## config.mk

```make
export PLATFORM = asap7
export DESIGN_NAME = out_to_between_fifo
export DESIGN_NICKNAME = d
export VERILOG_FILES = /design/src/rtl/out_between_pkg.sv /design/src/rtl/sync_fifo.sv /design/src/rtl/out_to_between_fifo.sv
export SDC_FILE = /design/constraint.sdc
export NUM_CORES = 1
export LEC_CHECK = 0
export ABC_AREA = 1
export BUFFER_PORTS_ARGS = -buffer_cell BUFx2_ASAP7_75t_R
export CAP_MARGIN = 30
export CORE_UTILIZATION = 64
export CORNER = TC
export CTS_CLUSTER_DIAMETER = 5
export DETAILED_ROUTE_END_ITERATION = 10
export PLACE_DENSITY = 0.86
export SLEW_MARGIN = 20
export SYNTH_ARGS = -nofsm -noshare
export SYNTH_HDL_FRONTEND = slang
export SYNTH_SLANG_ARGS = --single-unit
```

## constraint.sdc

```tcl
# times in ps, capacitances in fF
create_clock -name clk -period 620 [get_ports clk]
set_input_delay 31 -clock clk [delete_from_list [all_inputs] [get_ports clk]]
set_output_delay 31 -clock clk [all_outputs]
set_load 3 [all_outputs]
```

## src/rtl/out_between_pkg.sv

```systemverilog
// Shared types and defaults for the output-to-between FIFO sender.
package out_between_pkg;

  localparam int unsigned DEF_WIDTH   = 8;
  localparam int unsigned DEF_DEPTH   = 4;
  localparam int unsigned DEF_TIMEOUT = 255;

  typedef enum logic [1:0] {
    ST_IDLE    = 2'd0,
    ST_SEND    = 2'd1,
    ST_RELEASE = 2'd2
  } state_t;

  // Bits needed for a counter running 0..t-1 (at least one bit).
  function automatic int unsigned tmo_width(input int unsigned t);
    return (t <= 2) ? 1 : $clog2(t);
  endfunction

endpackage

```

## src/rtl/sync_fifo.sv

```systemverilog
// Synchronous FIFO with registered count/full/empty and a combinational head read.
module sync_fifo #(
  parameter int unsigned WIDTH = 8,
  parameter int unsigned DEPTH = 4
) (
  input  logic                           clk,
  input  logic                           rst,
  input  logic                           push,
  input  logic [WIDTH-1:0]               wdata,
  input  logic                           pop,
  output logic                           full,
  output logic                           empty,
  output logic [$clog2(DEPTH+1)-1:0]     count,
  output logic [WIDTH-1:0]               head_c
);

  localparam int unsigned AW = $clog2(DEPTH);
  localparam int unsigned CW = $clog2(DEPTH+1);

  logic [WIDTH-1:0] mem [DEPTH];
  logic [AW-1:0]    wr_ptr;
  logic [AW-1:0]    rd_ptr;
  logic [CW-1:0]    count_nxt;
  logic             do_push;
  logic             do_pop;

  // Full is taken from the registered count, so a same-cycle pop never admits a push.
  assign do_push = push && !full;
  assign do_pop  = pop && !empty;
  assign head_c  = mem[rd_ptr];

  always_comb begin
    count_nxt = count;
    case ({do_push, do_pop})
      2'b10:   count_nxt = count + CW'(1);
      2'b01:   count_nxt = count - CW'(1);
      default: count_nxt = count;
    endcase
  end

  always_ff @(posedge clk or posedge rst) begin
    if (rst) begin
      wr_ptr <= '0;
      rd_ptr <= '0;
      count  <= '0;
      full   <= 1'b0;
      empty  <= 1'b1;
    end else begin
      if (do_push) wr_ptr <= wr_ptr + AW'(1);
      if (do_pop)  rd_ptr <= rd_ptr + AW'(1);
      count <= count_nxt;
      full  <= (count_nxt == CW'(DEPTH));
      empty <= (count_nxt == '0);
    end
  end

  // Storage array carries no reset; contents are only read once counted valid.
  always_ff @(posedge clk) begin
    if (do_push) mem[wr_ptr] <= wdata;
  end

endmodule

```

## src/rtl/out_to_between_fifo.sv

```systemverilog
// Buffered between-bus sender: four-phase tsent/trecieve handshake per word,
// per-word acknowledge timeout with sticky error, and a drain pulse.
module out_to_between_fifo
  import out_between_pkg::*;
#(
  parameter int unsigned WIDTH   = DEF_WIDTH,
  parameter int unsigned DEPTH   = DEF_DEPTH,
  parameter int unsigned TIMEOUT = DEF_TIMEOUT
) (
  input  logic                        clk,
  input  logic                        rst,
  input  logic                        push,
  input  logic [WIDTH-1:0]            data,
  output logic                        full,
  output logic [$clog2(DEPTH+1)-1:0]  count,
  output logic [WIDTH-1:0]            tdata,
  output logic                        tsent,
  input  logic                        trecieve,
  output logic                        isFinish,
  output logic                        errTimeout
);

  localparam int unsigned TW = tmo_width(TIMEOUT);

  state_t           state, state_nxt;
  logic [TW-1:0]    tmo_cnt, tmo_nxt;
  logic             tsent_nxt;
  logic [WIDTH-1:0] tdata_nxt;
  logic             fin_nxt;
  logic             err_nxt;
  logic             pop_c;
  logic             fifo_empty;
  logic [WIDTH-1:0] head_c;

  sync_fifo #(
    .WIDTH (WIDTH),
    .DEPTH (DEPTH)
  ) u_fifo (
    .clk    (clk),
    .rst    (rst),
    .push   (push),
    .wdata  (data),
    .pop    (pop_c),
    .full   (full),
    .empty  (fifo_empty),
    .count  (count),
    .head_c (head_c)
  );

  always_ff @(posedge clk or posedge rst) begin
    if (rst) begin
      state      <= ST_IDLE;
      tmo_cnt    <= '0;
      tsent      <= 1'b0;
      tdata      <= '0;
      isFinish   <= 1'b0;
      errTimeout <= 1'b0;
    end else begin
      state      <= state_nxt;
      tmo_cnt    <= tmo_nxt;
      tsent      <= tsent_nxt;
      tdata      <= tdata_nxt;
      isFinish   <= fin_nxt;
      errTimeout <= err_nxt;
    end
  end

  // Head word stays in the FIFO until it leaves SEND, so count includes it.
  always_comb begin
    state_nxt = state;
    tmo_nxt   = tmo_cnt;
    tsent_nxt = tsent;
    tdata_nxt = tdata;
    fin_nxt   = 1'b0;
    err_nxt   = errTimeout;
    pop_c     = 1'b0;
    case (state)
      ST_IDLE: begin
        if (!fifo_empty) begin
          state_nxt = ST_SEND;
          tsent_nxt = 1'b1;
          tdata_nxt = head_c;
          tmo_nxt   = '0;
        end
      end
      ST_SEND: begin
        if (trecieve) begin
          state_nxt = ST_RELEASE;
          tsent_nxt = 1'b0;
          tdata_nxt = '0;
          pop_c     = 1'b1;
        end else if ((TIMEOUT != 0) && (tmo_cnt == TW'(TIMEOUT - 1))) begin
          state_nxt = ST_RELEASE;
          tsent_nxt = 1'b0;
          tdata_nxt = '0;
          pop_c     = 1'b1;
          err_nxt   = 1'b1;
        end else begin
          tmo_nxt = tmo_cnt + TW'(1);
        end
      end
      ST_RELEASE: begin
        if (!trecieve) begin
          state_nxt = ST_IDLE;
          fin_nxt   = (count == '0);
        end
      end
      default: state_nxt = ST_IDLE;
    endcase
  end

endmodule

```

==> results of run 1 <==
[flip-flops by register name (all words and copies together), names as in the netlist, 2 cells and up]
name / flops
state: 2
tdata: 8
tmo_cnt: 8
u_fifo.count: 3
u_fifo.mem: 32
u_fifo.rd_ptr: 2
u_fifo.wr_ptr: 2
[placed cells by master (no fill, tap or decap), types with 2 or more instances in the layout]
cell	instances
OR3x1	3
DFFASRHQNx1	30
NOR2x2	4
INVx5	2
BUFx2	52
INVx2	3
OAI21x1	13
NAND3x1	2
AND2x2	14
INVx3	2
AND2x4	2
AO22x1	9
AOI21x1	6
AO21x1	29
XOR2x2	7
NOR3x1	2
NAND2x1	45
AND4x1	2
INVx6	3
BUFx6f	2
NOR2x1	15
TIEHIx1	30
OA21x2	34
AND3x1	7
DFFHQNx1	32
INVx1	31
[area by class of cell]
class	count	area [µm²]	area share [%]
Sequential cell	62	20.7	40.9
Tap cell	60	1.75	3.45
Clock buffer	10	1.09	2.16
Multi-Input combinational cell	198	20.2	39.8
Timing Repair Buffer	45	3.43	6.76
Clock inverter	6	0.627	1.24
Inverter	35	1.60	3.16
Tie cell	30	1.31	2.59
[per-stage QoR]
stage	area [µm²]	cells	power (mW)	hold WS, ps	setup WS (ps)
detailed placement	47.7	413	0.510	51.2	325
floorplan	44.6	336	0.477	39.8	348
global placement	47.4	411	0.505	55.4	325
CTS	50.2	440	0.596	0.604	318
global route	50.7	446	0.616	0.0199	305
finish	50.7	446	0.596	4.11	319
[logic make-up (layout without fill, tap and decap cells)]
logic type / count (synthesis) / in the layout / share of synthesized area (%)
xor gates and xnor gates: 7 / 7 / 2.59
and+or+nand+nor: 100 / 100 / 22.2
AOI/OAI and AO/OA: 91 / 91 / 21.7
other: 1 / 30 / 0.101
buffers and inverters: 46 / 96 / 5.62
DFF: 62 / 62 / 47.8
[per-layer routing]
metal | track usage, % | routed length [µm] | part of all wire (%) | vias up
M7 | 0 | 0 | 0 | -
M6 | 0 | 0 | 0 | 0
M5 | 3.50 | 20 | 2.8 | 0
M4 | 2.76 | 73 | 10 | 29
M3 | 16.8 | 340 | 47 | 169
M2 | 22.5 | 285 | 40 | 1532
M1 | - | - | - | 1118
[worst max-delay path: stages (launching register included)]
cell	delay, ps
DFFASRHQNx1	85
INVx2	18
NOR2x1	13
NAND2x1	18
OAI21x1	27
NAND3x1	32
NAND2x1	17
XOR2x2	39
OAI21x1	20
NOR2x1	13
[power by group through the flow]
| stage | Clock, mW | Sequential, mW | Combinational, mW |
|---|---|---|---|
| 5_1_grt | 0.0916 | 0.241 | 0.284 |
| 4_1_cts | 0.0883 | 0.237 | 0.270 |
| 3_3_place_gp | 0 | 0.242 | 0.263 |
| 6_report | 0.0879 | 0.238 | 0.270 |
| 3_5_place_dp | 0 | 0.242 | 0.268 |
| 2_1_floorplan | 0 | 0.230 | 0.247 |
[repair_timing]
action / CTS / global route
setup buffers: 0 / 0
hold buffers: 11 / 6
hold endpoints to repair: 42 / 14
[worst max-delay path by stage]
stage / startpoint / end / slack [ps] / cells after the start
after floorplan: state[0]$_DFFE_PP0P_ / u_fifo.full$_DFF_PP0_ / 348 / 8
after global placement: state[1]$_DFFE_PP0P_ / tmo_cnt[3]$_DFFE_PP0P_ / 325 / 6
after detailed placement: tmo_cnt[0]$_DFFE_PP0P_ / u_fifo.full$_DFF_PP0_ / 325 / 9
after CTS: tmo_cnt[0]$_DFFE_PP0P_ / u_fifo.full$_DFF_PP0_ / 318 / 9
after global routing: tmo_cnt[0]$_DFFE_PP0P_ / u_fifo.full$_DFF_PP0_ / 305 / 9
final: tmo_cnt[0]$_DFFE_PP0P_ / u_fifo.full$_DFF_PP0_ / 319 / 9
==> reports/metrics.cfg, run 1 <==
[outcome]
status=finished, final reports clean

[routing]
drt-wirelength-per-cell_um=1.62
vias_per_cell=6.39
dr_total_vias=2848
first_iter_violations=27
finalWirelength_um=721
drc_errors=0
dr.pass1.iters=2
ant_nets=0

[worst_setup_path]
reg2regPathDepth=9
critical_path_class=flip-flop to flip-flop
crit_required_ps=666
cp_max_fo=6
endpoint_kind=flip-flop
r2r_slack_ps=319
crit-reg2reg-launch=tmo_cnt[0]$_DFFE_PP0P_
arrival_ps=348
regToRegEndpoint=u_fifo.full$_DFF_PP0_
cp-start-kind=flip-flop

[timing]
max_freq_mhz=3320
period_needed_ps=301
setup_viol=0
slew_headroom_pct=51.9
fin_crit_sh_pct=48.6
final_hold_viol_count=0
final.setup.tns_ps=0
fin_worst_skew_ps=6.55
slew_violations=0
worst_pin_slew_ps=154
rsz0062_at_grt=no

[die]
dieArea_um2=105
core_um2=66.0
fp.dieH_um=10.2
fp.dieW_um=10.2
start_util_pct=65.6
pin_count=27
num_rows=30

[placement]
dpl.hpwl_um=527
portBuffers=26
place.gp.congestion=0.548

[yosys]
ys_types=28
synth_top_area_share_pct=26.2
asyncSetResetFlopFracSynth_pct=48.4
synth_common_cells=NAND2x1, OA21x2, DFFHQNx1
synth_flop_cell=DFFHQNx1
synth.avg_cell_area_um2=0.141
postSynthCellCount=307
ys_seq_area_share_pct=47.8
syn_area_um2=43.3
synth.area.top_cells=DFFASRHQNx1, DFFHQNx1, NAND2x1
yosysWarnings=1
post-synth-top-count-cell=NAND2x1
ys_ff_latch=62
yosysTopAreaCell=DFFASRHQNx1

[clock_tree]
clock_sinks=62
cts_tree=done
clockBufferDepth=2
cts_max_level=3
cts_resized=0
clock_latency_ps=65
numCtsBuffers=9
root_buffer=BUFx2
clkTransAtPathRegs_ps=38

[global_routing]
grt_pass1_vias=2528
grtUsageTotal_pct=9.24
grt.overflow.total=0
grt_max_degree=18
grt_pass1_wl_mm=1.19

[worst_hold_path]
worstHoldStart=data[0]
hold-path-endpoint=u_fifo.mem[0][0]$_DFFE_PP_
whs_path_depth=3
hold_class=primary input to flip-flop

[cells_and_area]
n_antenna_cell=0
finish.utilization_pct=76.7
nets=393
area_growth_pct=16.9
fill_cells=325
drive_gt1_share_pct=33.4

[pwr]
pwr_density_cell_mw_per_mm2=11800
p_comb_share_pct=45.3
intPower_mw=0.364
leakage_nw=35.6
p_seq_share_pct=40.0
clkPwrFrac_pct=14.7
ir_drop_mv=2.85
switching_power_mw=0.232
sw_frac_of_total_pct=38.9

[job]
max-cap-violations=0

No activity file was read; power rests on OpenSTA's default activity.
==> run 2: changes to the inputs <==
CORE_UTILIZATION = 60   (was 64)
PLACE_DENSITY = 0.82   (was 0.86)
clock period = 310 ps   (was 620 ps; I/O delays follow)
==> run 2 against run 1 <==
Routed wire length shrank 3.7%. Non-clock buffer count grew 10. Critical path depth is the same. Global-route usage shrank 0.87 points. First-iteration DRC count shrank 19%. Combinational power grew 110%. Cell count grew 2.7%. Register-to-register slack lost 300 ps. Sequential power grew 93%. Critical path type unchanged. Critical endpoint unchanged.
==> reports/metrics.cfg, run 2 (same netlist as run 1, synthesis figures left out) <==
[pwr]
pwr_density_cell_mw_per_mm2=23000  ; was 11800 mW/mm²
ir_drop_mv=5.86  ; was 2.85 mV
total_power_mw=1.18  ; was 0.596 mW
leakage_nw=35.9  ; was 35.6 nW

[job]
max-cap-violations=0  ; unchanged

[timing]
fin_crit_sh_pct=95.2  ; was 48.6%
slew_headroom_pct=52.8  ; was 51.9%
final.setup.tns_ps=0  ; unchanged
worst_slack_ps=14.8  ; was 319 ps
setup_viol=0  ; unchanged
slew_violations=0  ; unchanged
final_hold_viol_count=0  ; unchanged
worst_pin_slew_ps=151  ; was 154 ps
period_needed_ps=295  ; was 301 ps
max_freq_mhz=3390  ; was 3320 MHz
fin_worst_skew_ps=5.97  ; was 6.55 ps
rsz0062_at_grt=no  ; unchanged

[routing]
ant_nets=0  ; unchanged
drt-wirelength-per-cell_um=1.52  ; was 1.62 µm
dr.pass1.iters=4  ; was 2
wl_m2_um=281  ; was 285 µm
dr_wl_m4_um=67  ; was 73 µm
dr_total_vias=2876  ; was 2848
vias_per_cell=6.28  ; was 6.39
m3_wirelength_um=322  ; was 340 µm
finalWirelength_um=694  ; was 721 µm
first_iter_violations=22  ; was 27
drc_errors=0  ; unchanged

[cells_and_area]
regMostFlops=u_fifo.mem  ; unchanged
largest_reg_flops=32  ; unchanged
n_antenna_cell=0  ; unchanged
final_cell_mix=BUFx2, NAND2x1, OA21x2  ; unchanged
largest_registers=u_fifo.mem: 32 flops, tdata: 8 flops, tmo_cnt: 8 flops  ; unchanged
nets=403  ; was 393
layout_commonest_cell=BUFx2  ; unchanged
area_growth_pct=17.9  ; was 16.9%
drive_gt1_share_pct=35.1  ; was 33.4%

[worst_setup_path]
endpoint_kind=flip-flop  ; unchanged
critical_path_class=flip-flop to flip-flop  ; unchanged
arrival_ps=337  ; was 348 ps
slowest_stage=DFFASRHQNx1  ; unchanged
path_cells=INVx2 > NOR2x1 > NAND2x1 > OAI21x1 > NAND3x1 > NAND2x1 > XOR2x2 > OAI21x1 > NOR2x1  ; unchanged
cp_max_fo=6  ; unchanged
crit-reg2reg-launch=tmo_cnt[0]$_DFFE_PP0P_  ; unchanged
cp-start-kind=flip-flop  ; unchanged
regToRegEndpoint=u_fifo.full$_DFF_PP0_  ; unchanged
path_delay_family=simple AND/OR/NAND/NOR gates  ; unchanged
max_stage_delay_ps=85  ; about the same
reg2regPathDepth=9  ; unchanged
crit_required_ps=352  ; was 666 ps
r2r_slack_ps=15  ; was 319 ps
cp_num_buf_inv=1  ; unchanged

[global_routing]
grt_max_degree=18  ; unchanged
grt.overflow.total=0  ; unchanged
grt_pass1_vias=2709  ; was 2528
grt_pass1_wl_mm=1.19  ; about the same
grtUsageTotal_pct=8.37  ; was 9.24%

[placement]
dp_slack_ps=22.2  ; was 325 ps
place.gp.congestion=0.557  ; was 0.548
portBuffers=26  ; unchanged
dpl.hpwl_um=498  ; was 527 µm

[clock_tree]
clkTransAtPathRegs_ps=36  ; was 38 ps
root_buffer=BUFx2  ; unchanged
cts_tree=done  ; unchanged
numCtsBuffers=9  ; unchanged
clock_latency_ps=62  ; was 65 ps
clockBufferDepth=2  ; unchanged
cts_max_level=3  ; unchanged
cts_resized=0  ; unchanged
clock_sinks=62  ; unchanged

[die]
fp.dieH_um=10.5  ; was 10.2 µm
pin_count=27  ; unchanged
core_um2=70.5  ; was 66.0 µm²
start_util_pct=61.5  ; was 65.6%
dieArea_um2=110  ; was 105 µm²
fp.dieW_um=10.5  ; was 10.2 µm
num_rows=31  ; was 30

[outcome]
status=finished, final reports clean  ; unchanged

[worst_hold_path]
whs_path_depth=4  ; was 3
worstHoldStart=data[3]  ; was data[0]
hold-path-endpoint=u_fifo.mem[3][3]$_DFFE_PP_  ; was u_fifo.mem[0][0]$_DFFE_PP_
hold_class=primary input to flip-flop  ; unchanged

run 2: what timing repair did:
action	CTS	global route
hold buffers	21	0
setup buffers	0	0
hold endpoints to repair	52	0
endpoints found under the setup margin	0	0
run 2: how the worst max path moves through the flow:
stage,from,end,slack [ps],cells past startpoint
floorplan,state[0]$_DFFE_PP0P_,u_fifo.full$_DFF_PP0_,38,8
global placement,tmo_cnt[0]$_DFFE_PP0P_,u_fifo.full$_DFF_PP0_,31,9
detailed placement,tmo_cnt[0]$_DFFE_PP0P_,u_fifo.full$_DFF_PP0_,22,9
CTS,tmo_cnt[0]$_DFFE_PP0P_,u_fifo.full$_DFF_PP0_,17,9
global route,tmo_cnt[0]$_DFFE_PP0P_,u_fifo.full$_DFF_PP0_,3,9
finish,tmo_cnt[0]$_DFFE_PP0P_,u_fifo.full$_DFF_PP0_,15,9
run 2: area by class of cell:
| class | count | area, µm² |
|---|---|---|
| sequential | 62 | 20.7 |
| multi-input combinational | 198 | 20.2 |
| fill | 373 | 19.4 |
| timing repair buffer | 55 | 4.13 |
| tap | 62 | 1.81 |
| inverter | 35 | 1.60 |
| tie | 30 | 1.31 |
| clock buffer | 13 | 1.17 |
| clock inverter | 3 | 0.219 |
run 2: worst register-to-register path: cells and delay by family (launching register included):
family          cells  stage delay [ps]
xor+xnor            1               37
compound gates      2               46
buf+inv             1               18
simple gates        5               89
flops               1               85
run 2: metrics by stage:
stage	hold slack (ps)	instance area (µm²)	util, %	std cells
CTS	7.02	51.1	72.5	458
detailed placement	47.8	48.2	68.3	421
global route	2.90	51.1	72.5	458
global placement	47.7	48.2	68.3	421
finish	7.23	51.1	72.5	458
floorplan	24.3	44.6	-	336
run 2: layer usage:
| metal | part of all wire [%] | track usage (%) | vias up |
|---|---|---|---|
| M1 | - | - | 1138 |
| M2 | 40 | 19.9 | 1559 |
| M3 | 46 | 15.4 | 155 |
| M4 | 9.7 | 2.53 | 24 |
| M5 | 3.2 | 3.59 | 0 |
| M6 | 0 | 0 | 0 |
| M7 | 0 | 0 | - |
run 2: power by group:
part / leakage [nW] / internal (mW) / switching, mW
clock: 1.49 / 0.0610 / 0.0854
combinational: 22.2 / 0.279 / 0.291
sequential: 12.2 / 0.390 / 0.0701
total: 35.9 / 0.730 / 0.447
==> run 3: changes to the inputs <==
CELL_PAD_IN_SITES_DETAIL_PLACEMENT = 0   (was default)
CELL_PAD_IN_SITES_GLOBAL_PLACEMENT = 2   (was default)
CORE_UTILIZATION = 41   (was 60)
PLACE_DENSITY = default   (was 0.82)
PLACE_DENSITY_LB_ADDON = 0.1   (was default)
SLEW_MARGIN = default   (was 20)
==> run 3 against run 2 <==
Worst hold slack improved by 2.8 ps. Via count fell by 2.5%. Critical endpoint unchanged. Clock skew fell by 1.0 ps. Maximum frequency rose by 2.0%. Highest routed layer unchanged. Clock power barely moved. Sequential power barely moved.
==> reports/metrics.cfg, run 3 (same netlist as run 1, synthesis figures left out) <==
[cells_and_area]
n_antenna_cell=0  ; unchanged
design_area_um2=51.4  ; was 51.1 µm²
regMostFlops=u_fifo.mem  ; unchanged
drive_gt1_share_pct=35.1  ; unchanged
final_cell_mix=BUFx2, NAND2x1, OA21x2  ; unchanged
multi_input_area_um2=20.2  ; unchanged
largest_reg_flops=32  ; unchanged
nets=403  ; unchanged
largest_registers=u_fifo.mem: 32 flops, tdata: 8 flops, tmo_cnt: 8 flops  ; unchanged
area_growth_pct=18.6  ; was 17.9%
fill_cells=584  ; was 373
layout_commonest_cell=BUFx2  ; unchanged
seqCellArea_um2=20.7  ; unchanged

[routing]
finalWirelength_um=749  ; was 694 µm
vias_per_cell=5.96  ; was 6.28
drc_errors=0  ; unchanged
drt-wirelength-per-cell_um=1.59  ; was 1.52 µm
dr_total_vias=2803  ; was 2876
first_iter_violations=57  ; was 22
ant_nets=0  ; unchanged
dr.pass1.iters=3  ; was 4

[outcome]
status=finished, final reports clean  ; unchanged

[timing]
worst_slack_ps=20.6  ; was 14.8 ps
slew_violations=0  ; unchanged
final_hold_viol_count=0  ; unchanged
setup_viol=0  ; unchanged
max_freq_mhz=3460  ; was 3390 MHz
fin_worst_skew_ps=4.92  ; was 5.97 ps
rsz0062_at_grt=no  ; unchanged
hold_ws_ps=10.0  ; was 7.23 ps
worst_pin_slew_ps=155  ; was 151 ps
fin_crit_sh_pct=93.3  ; was 95.2%
slew_headroom_pct=51.4  ; was 52.8%
period_needed_ps=289  ; was 295 ps
final.setup.tns_ps=0  ; unchanged

[global_routing]
grt_max_degree=18  ; unchanged
grt_pass1_vias=2576  ; was 2709
grtUsageTotal_pct=6.53  ; was 8.37%
grt.overflow.total=0  ; unchanged
grt_pass1_wl_mm=1.24  ; was 1.19 mm

[clock_tree]
clkTransAtPathRegs_ps=33  ; was 36 ps
cts_resized=0  ; unchanged
numCtsBuffers=9  ; unchanged
root_buffer=BUFx2  ; unchanged
clock_latency_ps=63  ; was 62 ps
cts_max_level=3  ; unchanged
clockBufferDepth=2  ; unchanged
clock_sinks=62  ; unchanged
cts_tree=done  ; unchanged

[worst_hold_path]
hold_class=primary input to flip-flop  ; unchanged

[die]
start_util_pct=42.5  ; was 61.5%
pin_count=27  ; unchanged
dieArea_um2=151  ; was 110 µm²
fp.dieH_um=12.3  ; was 10.5 µm
core_um2=102  ; was 70.5 µm²
fp.dieW_um=12.3  ; was 10.5 µm
num_rows=37  ; was 31

[worst_setup_path]
max_stage_delay_ps=82  ; was 85 ps
path_cells=INVx2 > NOR2x1 > NAND2x1 > OAI21x1 > NAND3x1 > NAND2x1 > XOR2x2 > OAI21x1 > NOR2x1  ; unchanged
arrival_ps=333  ; was 337 ps
critical_path_class=flip-flop to flip-flop  ; unchanged
slowest_stage=DFFASRHQNx1  ; unchanged
cp_num_buf_inv=1  ; unchanged
path_delay_family=simple AND/OR/NAND/NOR gates  ; unchanged
cp-start-kind=flip-flop  ; unchanged
endpoint_kind=flip-flop  ; unchanged
crit_required_ps=354  ; was 352 ps
cp_max_fo=6  ; unchanged

[placement]
dpl.hpwl_um=514  ; was 498 µm
portBuffers=26  ; unchanged
place.gp.congestion=0.507  ; was 0.557
dp_slack_ps=21.8  ; was 22.2 ps
postPlaceCellArea_um2=48.5  ; was 48.2 µm²

[job]
max-cap-violations=0  ; unchanged

[pwr]
leakage_nw=35.9  ; about the same
pwr_density_cell_mw_per_mm2=22800  ; was 23000 mW/mm²
ir_drop_mv=6.11  ; was 5.86 mV

-- run 3: cell type report --
| cell class | count | area share [%] |
|---|---|---|
| sequential | 62 | 40.3 |
| clock inverter | 1 | 0.142 |
| timing repair buffer | 55 | 8.03 |
| inverter | 35 | 3.12 |
| multi-input combinational | 198 | 39.2 |
| tie | 30 | 2.55 |
| tap | 74 | 4.20 |
| clock buffer | 15 | 2.47 |
-- run 3: final timing paths --
kind	from	endpoint	slack, ps	cells past startpoint
min reg2reg	errTimeout$_DFFE_PP0P_	errTimeout$_DFFE_PP0P_	56	1
max in group asynchronous	rst	tsent$_DFFE_PP0P_	205	5
min in group asynchronous	rst	isFinish$_DFF_PP0_	14	4
max reg2reg	tmo_cnt[0]$_DFFE_PP0P_	u_fifo.full$_DFF_PP0_	21	9
min	data[0]	u_fifo.mem[1][0]$_DFFE_PP_	10	4
max	tmo_cnt[0]$_DFFE_PP0P_	u_fifo.full$_DFF_PP0_	21	9
-- run 3: repair_timing --
| action | CTS | global route |
|---|---|---|
| hold endpoints to repair | 52 | 0 |
| hold buffers | 21 | 0 |
| setup buffers | 0 | 0 |
-- run 3: metrics by stage --
stage / instances / power (mW) / utilization (%)
final: 470 / 1.17 / 50.4
after global routing: 470 / 1.22 / 50.4
after global placement: 433 / 1.04 / 47.6
after floorplan: 336 / 0.954 / -
after CTS: 470 / 1.18 / 50.4
after detailed placement: 433 / 1.04 / 47.6
-- run 3: routing by layer --
layer / wire, µm / global-route usage (%) / vias up
M7: 0 / 0 / -
M6: 0 / 0 / 0
M5: 23 / 2.39 / 0
M4: 46 / 2.23 / 26
M3: 325 / 11.1 / 92
M2: 354 / 16.7 / 1547
M1: - / - / 1138
-- run 3: worst reg2reg max path: stages (launching register included) --
cell         delay (ps)
DFFASRHQNx1          82
INVx2                18
NOR2x1               13
NAND2x1              18
OAI21x1              27
NAND3x1              29
NAND2x1              15
XOR2x2               38
OAI21x1              19
NOR2x1               13
-- run 3: where the power goes --
part | leakage, nW | switching [mW] | internal, mW
clock | 1.41 | 0.0819 | 0.0619
combinational | 22.2 | 0.292 | 0.279
sequential | 12.2 | 0.0679 | 0.390
total | 35.9 | 0.442 | 0.731
